### src/rtl/seq_perceptron_pkg.sv
// Shared state type, config encodings and reset defaults for the sequential perceptron.
package seq_perceptron_pkg;

  localparam int N_FEAT_DEF  = 2;
  localparam int FEAT_W_DEF  = 4;
  localparam int SHIFT_W_DEF = 3;
  localparam int SUM_W_DEF   = 12;
  localparam int N_CLASS_DEF = 10;
  localparam int CLASS_W_DEF = 4;

  typedef enum logic [1:0] {
    ST_IDLE,
    ST_ACCUM,
    ST_MATCH,
    ST_DONE
  } state_e;

  localparam logic CFG_SEL_SHIFT = 1'b0;
  localparam logic CFG_SEL_TMPL  = 1'b1;

  localparam int DEFAULT_SHIFT0 = 1;
  localparam int DEFAULT_SHIFT1 = 3;
  localparam int N_DEFAULT_TMPL = 10;

  function automatic int default_shift(input int idx);
    case (idx)
      0:       return DEFAULT_SHIFT0;
      1:       return DEFAULT_SHIFT1;
      default: return 0;
    endcase
  endfunction

  // Template sums for the shapes the fixed classifier used to recognise.
  function automatic int default_template(input int idx);
    case (idx)
      0:       return 32;
      1:       return 2;
      2:       return 20;
      3:       return 34;
      4:       return 6;
      5:       return 28;
      6:       return 40;
      7:       return 4;
      8:       return 64;
      9:       return 26;
      default: return 0;
    endcase
  endfunction

endpackage

### src/rtl/perceptron_template_table.sv
// Programmable table of {valid, sum} templates with one write port and one read port.
module perceptron_template_table
  import seq_perceptron_pkg::*;
#(
  parameter int N_CLASS = N_CLASS_DEF,
  parameter int SUM_W   = SUM_W_DEF,
  parameter int CLASS_W = CLASS_W_DEF
) (
  input  logic               clk,
  input  logic               rst,
  input  logic               we,
  input  logic [CLASS_W-1:0] waddr,
  input  logic [SUM_W:0]     wdata,
  input  logic [CLASS_W-1:0] raddr,
  output logic [SUM_W:0]     rdata
);

  logic [SUM_W:0] entry_q [N_CLASS];
  logic [SUM_W:0] entry_d [N_CLASS];

  always_comb begin
    for (int i = 0; i < N_CLASS; i++) begin
      entry_d[i] = entry_q[i];
      if (we && waddr == CLASS_W'(i)) begin
        entry_d[i] = wdata;
      end
    end
  end

  always_ff @(posedge clk) begin
    if (rst) begin
      for (int i = 0; i < N_CLASS; i++) begin
        entry_q[i] <= {1'(i < N_DEFAULT_TMPL), SUM_W'(default_template(i))};
      end
    end else begin
      for (int i = 0; i < N_CLASS; i++) begin
        entry_q[i] <= entry_d[i];
      end
    end
  end

  always_comb begin
    rdata = '0;
    for (int i = 0; i < N_CLASS; i++) begin
      if (raddr == CLASS_W'(i)) begin
        rdata = entry_q[i];
      end
    end
  end

endmodule

### src/rtl/seq_perceptron.sv
// Sequential perceptron: accumulates shift-weighted features, then scans templates for an exact match.
module seq_perceptron
  import seq_perceptron_pkg::*;
#(
  parameter int N_FEAT  = N_FEAT_DEF,
  parameter int FEAT_W  = FEAT_W_DEF,
  parameter int SHIFT_W = SHIFT_W_DEF,
  parameter int SUM_W   = SUM_W_DEF,
  parameter int N_CLASS = N_CLASS_DEF,
  parameter int CLASS_W = CLASS_W_DEF
) (
  input  logic                     clk,
  input  logic                     rst,
  input  logic                     cfg_we,
  input  logic                     cfg_sel,
  input  logic [CLASS_W-1:0]       cfg_addr,
  input  logic [SUM_W:0]           cfg_data,
  output logic                     cfg_err,
  input  logic                     in_valid,
  output logic                     in_ready,
  input  logic [N_FEAT*FEAT_W-1:0] in_feat,
  output logic                     out_valid,
  input  logic                     out_ready,
  output logic [CLASS_W-1:0]       out_class,
  output logic                     out_hit,
  output logic                     out_sat,
  output logic [SUM_W-1:0]         out_sum
);

  localparam int FIDX_W = (N_FEAT > 1) ? $clog2(N_FEAT) : 1;
  localparam int WIDE_W = SUM_W + 8;

  state_e                   state_q, state_d;
  logic [N_FEAT*FEAT_W-1:0] feat_q, feat_d;
  logic [SUM_W-1:0]         sum_q, sum_d;
  logic                     sat_q, sat_d;
  logic                     hit_q, hit_d;
  logic                     cfg_err_q, cfg_err_d;
  logic [CLASS_W-1:0]       idx_q, idx_d;
  logic [CLASS_W-1:0]       class_q, class_d;
  logic [FIDX_W-1:0]        fidx_q, fidx_d;
  logic [SHIFT_W-1:0]       shift_q [N_FEAT];
  logic [SHIFT_W-1:0]       shift_d [N_FEAT];

  logic                     cfg_open, addr_ok, cfg_accept, tmpl_we;
  logic [FEAT_W-1:0]        cur_feat;
  logic [SHIFT_W-1:0]       cur_shift;
  logic [WIDE_W-1:0]        wide_sum;
  logic [SUM_W:0]           rd_entry;

  perceptron_template_table #(
    .N_CLASS (N_CLASS),
    .SUM_W   (SUM_W),
    .CLASS_W (CLASS_W)
  ) u_table (
    .clk   (clk),
    .rst   (rst),
    .we    (tmpl_we),
    .waddr (cfg_addr),
    .wdata (cfg_data),
    .raddr (idx_q),
    .rdata (rd_entry)
  );

  // Config only lands while no vector is in flight, so a running scan sees a frozen table.
  always_comb begin
    cfg_open   = (state_q == ST_IDLE) || (state_q == ST_DONE);
    addr_ok    = (cfg_sel == CFG_SEL_SHIFT) ? (int'(cfg_addr) < N_FEAT)
                                            : (int'(cfg_addr) < N_CLASS);
    cfg_accept = cfg_we && cfg_open && addr_ok;
    cfg_err_d  = cfg_we && !(cfg_open && addr_ok);
    tmpl_we    = cfg_accept && (cfg_sel == CFG_SEL_TMPL);
    for (int i = 0; i < N_FEAT; i++) begin
      shift_d[i] = shift_q[i];
      if (cfg_accept && cfg_sel == CFG_SEL_SHIFT && cfg_addr == CLASS_W'(i)) begin
        shift_d[i] = cfg_data[SHIFT_W-1:0];
      end
    end
  end

  always_comb begin
    cur_feat  = '0;
    cur_shift = '0;
    for (int i = 0; i < N_FEAT; i++) begin
      if (fidx_q == FIDX_W'(i)) begin
        cur_feat  = feat_q[i*FEAT_W +: FEAT_W];
        cur_shift = shift_q[i];
      end
    end
    wide_sum = WIDE_W'(sum_q) + (WIDE_W'(cur_feat) << cur_shift);
  end

  always_comb begin
    state_d = state_q;
    feat_d  = feat_q;
    sum_d   = sum_q;
    sat_d   = sat_q;
    idx_d   = idx_q;
    fidx_d  = fidx_q;
    class_d = class_q;
    hit_d   = hit_q;
    case (state_q)
      ST_IDLE: begin
        if (in_valid) begin
          feat_d  = in_feat;
          sum_d   = '0;
          sat_d   = 1'b0;
          idx_d   = '0;
          fidx_d  = '0;
          class_d = '0;
          hit_d   = 1'b0;
          state_d = ST_ACCUM;
        end
      end
      ST_ACCUM: begin
        if (wide_sum > WIDE_W'({SUM_W{1'b1}})) begin
          sum_d = '1;
          sat_d = 1'b1;
        end else begin
          sum_d = wide_sum[SUM_W-1:0];
        end
        if (fidx_q == FIDX_W'(N_FEAT - 1)) begin
          idx_d   = '0;
          state_d = ST_MATCH;
        end else begin
          fidx_d = fidx_q + 1'b1;
        end
      end
      ST_MATCH: begin
        if (rd_entry[SUM_W] && rd_entry[SUM_W-1:0] == sum_q) begin
          class_d = idx_q;
          hit_d   = 1'b1;
          state_d = ST_DONE;
        end else if (idx_q == CLASS_W'(N_CLASS - 1)) begin
          class_d = feat_q[(N_FEAT-1)*FEAT_W +: CLASS_W];
          hit_d   = 1'b0;
          state_d = ST_DONE;
        end else begin
          idx_d = idx_q + 1'b1;
        end
      end
      ST_DONE: begin
        if (out_ready) begin
          state_d = ST_IDLE;
        end
      end
      default: state_d = ST_IDLE;
    endcase
  end

  always_ff @(posedge clk) begin
    if (rst) begin
      state_q   <= ST_IDLE;
      feat_q    <= '0;
      sum_q     <= '0;
      sat_q     <= 1'b0;
      hit_q     <= 1'b0;
      idx_q     <= '0;
      class_q   <= '0;
      fidx_q    <= '0;
      cfg_err_q <= 1'b0;
      for (int i = 0; i < N_FEAT; i++) begin
        shift_q[i] <= SHIFT_W'(default_shift(i));
      end
    end else begin
      state_q   <= state_d;
      feat_q    <= feat_d;
      sum_q     <= sum_d;
      sat_q     <= sat_d;
      hit_q     <= hit_d;
      idx_q     <= idx_d;
      class_q   <= class_d;
      fidx_q    <= fidx_d;
      cfg_err_q <= cfg_err_d;
      for (int i = 0; i < N_FEAT; i++) begin
        shift_q[i] <= shift_d[i];
      end
    end
  end

  assign in_ready  = (state_q == ST_IDLE);
  assign out_valid = (state_q == ST_DONE);
  assign out_class = out_valid ? class_q : '0;
  assign out_hit   = out_valid & hit_q;
  assign out_sat   = out_valid & sat_q;
  assign out_sum   = out_valid ? sum_q : '0;
  assign cfg_err   = cfg_err_q;

endmodule
### config.mk
export PLATFORM = ihp-sg13g2
export DESIGN_NAME = seq_perceptron
export DESIGN_NICKNAME = d
export VERILOG_FILES = /design/src/rtl/seq_perceptron_pkg.sv /design/src/rtl/perceptron_template_table.sv /design/src/rtl/seq_perceptron.sv
export SDC_FILE = /design/constraint.sdc
export NUM_CORES = 1
export LEC_CHECK = 0
export ABC_AREA = 1
export BUFFER_PORTS_ARGS = -buffer_cell sg13g2_buf_2
export CAP_MARGIN = 20
export CELL_PAD_IN_SITES_DETAIL_PLACEMENT = 1
export CELL_PAD_IN_SITES_GLOBAL_PLACEMENT = 2
export CORE_MARGIN = 20
export CORE_UTILIZATION = 30
export CTS_CLUSTER_DIAMETER = 60
export DETAILED_ROUTE_END_ITERATION = 10
export PLACE_DENSITY_LB_ADDON = 0.1
export SLEW_MARGIN = 5
export SYNTH_ARGS = -nofsm -noshare
export SYNTH_HDL_FRONTEND = slang
export SYNTH_SLANG_ARGS = --single-unit
### constraint.sdc
create_clock -name clk -period 2.39 [get_ports clk]
set_clock_uncertainty 0.05 [all_clocks]
set_input_delay 0.478 -clock clk [delete_from_list [all_inputs] [get_ports clk]]
set_output_delay 0.478 -clock clk [all_outputs]
set_load 0.02 [all_outputs]
==> flow_summary.toml <==
[outcome]
status = "complete, but fails checks"
violations = "max-fanout violations"

[flow_run]
cap_violations = 0

[cts]
cts-root-buf = "buf_8"
h-tree-depth = 5
cts_buffer_depth = 3
cts_sinks = 170
worstSkewPairLatency_ps = 390
clkTransAtPathRegs_ps = 30
cts_buffers = 49
cts_hold_buf = 0
cts_tree = "done"

[floorplanning]
taps = 0
die_area_sq_um = 73920
row_count = 60
die_y_um = 271.9
coreArea_sq_um = 52470
ios = 52
initial_core_util = 0.3074
die_w_um = 271.9

[synthesis]
synth_largest_area_cell = "dfrbpq_1"
ys_seq_elements = 170
synth_top_area_share = 0.5164
syn_inst = 1067
seq_area_frac_synth = 0.5164
ys_types = 31
yosysWarnings = 2
synthSimpleGateAreaFrac = 0.1593
synth_comb_area_leader = "compound AO/OA/AOI/OAI gates"
synth.area.top_cells = "dfrbpq_1, a21oi_1, o21ai_1"
synth_xor_area_frac = 0.01080
synth_ff_type = "dfrbpq_1"
synth.avg_cell_area_sq_um = 15.12
synth_compound_gate_area_share = 0.2355
muxShareOfSynthArea = 0.001237
syn_area_sq_um = 16130

[pwr]
pwr_density_cell_nw_per_um2 = 389.3
irDropWorstVdd_uv = 40230
p_total_mw = 7.807
power_leakage_nw = 2003

[route]
via_per_inst = 5.839
first_pass_iters = 4
drtIter0Drc = 357
wl_per_cell_um = 31.53
via_count = 8268
post-route-drc-count = 0
wl_um = 44640
ant_nets = 0

[global_routing]
grt_use_total = 0.07957
grt_pass1_wl_um = 65430
grt_overflow_total = 0
grt_pass1_vias = 8793
grt_antenna_before_repair = 0
grt_max_degree = 17

[placed_design]
dp_cells = 1347
place_area_sq_um = 18240
place.gp.congestion = 0.4624
dpl.hpwl_um = 34990
io_buffer_count = 51

[layout]
n_fill_cell = 3780
drive_gt1_frac = 0.1462
postLayoutCellArea_sq_um = 20050
num-nets-final = 1439
fin_cells = 1416
diodes = 0
syn_to_final_growth_pct = 24.32

[setup_path]
worstSetupEndpointType = "flop"
cp_data_required_time_ps = 2590
reg2regPathDepth = 17
start_kind = "flop"
worst_ep_arrival_time_ps = 2440
path_class = "flop to flop"
worstPathMaxFanout = 5

[sta]
rsz0062_at_grt = "yes"
hold_viol = 0
fmax_mhz = 448.4
timing.setup.tns_ps = 0
drv_fanout = 1
tightest_slew_ps = 312.5
report.final.setup_viol = 0
post-route-min-period_ps = 2230
relSlewSlack = 0.8754
layout_worst_path_cycle_share = 0.9332
finalMaxSlewViolations = 0

[hold_path]
hold_depth = 3
hold_class = "primary input to flop"
==> synth_stat cells (8+ instances only) <==
cell type,number
dfrbpq_1,170
a21oi_1,165
o21ai_1,158
nand2_1,116
inv_1,103
nor2_1,70
buf_1,49
nor2b_1,39
a22oi_1,37
nand3_1,23
a221oi_1,16
nand2_2,16
nand4_1,14
xnor2_1,11
a21oi_2,10
nand2b_1,9
nor3_1,9
buf_2,8
==> worst max-delay path, cell delays in order (launching register included) <==
cell and delay, ps:
dfrbpq_1 210, nand2_1 80, inv_2 70, nand2_1 80, buf_2 140, nor2b_1 50, a21oi_1 80, nand2_1 80
a221oi_1 130, nand4_1 160, buf_1 120, xnor2_1 120, nor4_2 200, nand3_1 120, buf_4 110, nand3_1 120
nand2_1 70, a21oi_1 90
==> layout by cell type (no fill, tap or decap), drive strengths merged, types with 6 or more instances in the layout <==
cell type / synthesis / layout
nand4: 14 / 14
inv: 112 / 122
xnor2: 11 / 11
buf: 66 / 236
nor4: 6 / 6
a21o: 7 / 7
nor3: 9 / 9
nor2b: 40 / 40
nand2b: 9 / 9
tiehi: 1 / 170
o21ai: 158 / 158
dfrbpq: 170 / 170
a21oi: 175 / 175
nor2: 74 / 74
nand2: 132 / 132
a221oi: 16 / 16
nand3: 23 / 23
a22oi: 37 / 37
==> sequential cells by signal (all words and copies together) (netlist names), 2 cells and up <==
| register | count |
|---|---|
| idx_q | 4 |
| u_table.entry_q | 130 |
| state_q | 2 |
| class_q | 4 |
| sum_q | 12 |
| feat_q | 8 |
| shift_q | 6 |
==> kinds of logic (layout without fill, tap and decap cells) <==
group	Yosys count	count (layout)
and+or+nand+nor	312	312
xor gates and xnor gates	12	12
muxes	1	1
AOI/OAI and AO/OA	393	393
other	1	170
DFF	170	170
buffers and inverters	178	358
==> metal layers <==
metal,track usage,routed length [um],part of all wire
Metal2,0.1990,24470,0.55
Metal3,0.1267,19510,0.44
Metal4,0,659,0.015
Metal5,0,0,0
==> where the power goes <==
| part | switching, mW | internal [mW] | total [mW] |
|---|---|---|---|
| sequential | 0.0434 | 3.89 | 3.94 |
| combinational | 0.588 | 0.283 | 0.871 |
| clock | 0.996 | 2.00 | 3.00 |
| total | 1.63 | 6.18 | 7.81 |
==> final timing paths <==
kind / startpoint / endpoint / slack [ps]
setup / recovery: idx_q[1] / idx_q[3] / 160
hold / removal: cfg_we / cfg_err / 210
setup reg to reg: idx_q[1] / idx_q[3] / 160
hold reg to reg: feat_q[2] / feat_q[2] / 240
==> stage by stage <==
stage               hold WS (ps)  utilization  setup WS [ps]
global placement           231.2       0.3476         -55.66
CTS                        182.5       0.3780          17.70
floorplan                  216.1            -          583.9
finish                     207.8       0.3822          159.7
global route               143.1       0.3822         -40.74
detailed placement         232.1       0.3476         -117.5
==> repair_timing <==
action	4_1_cts	5_1_grt
pin swaps	2	11
resized for setup	4	39
cloned	0	0
setup buffers	0	10
setup endpoints to repair	11	73
==> area by class of cell <==
class                   instances  area [sq um]  area share
flip-flops and latches        170          8332      0.4155
multi-input cells             718          6673      0.3328
tie cells                     170          1234     0.06153
inverters                     112         640.5     0.03194
repair buffers                187          1615     0.08053
clock inverters                10         54.43    0.002714
clock buffers                  49          1504     0.07501
No activity file was read; power rests on OpenSTA's default activity.
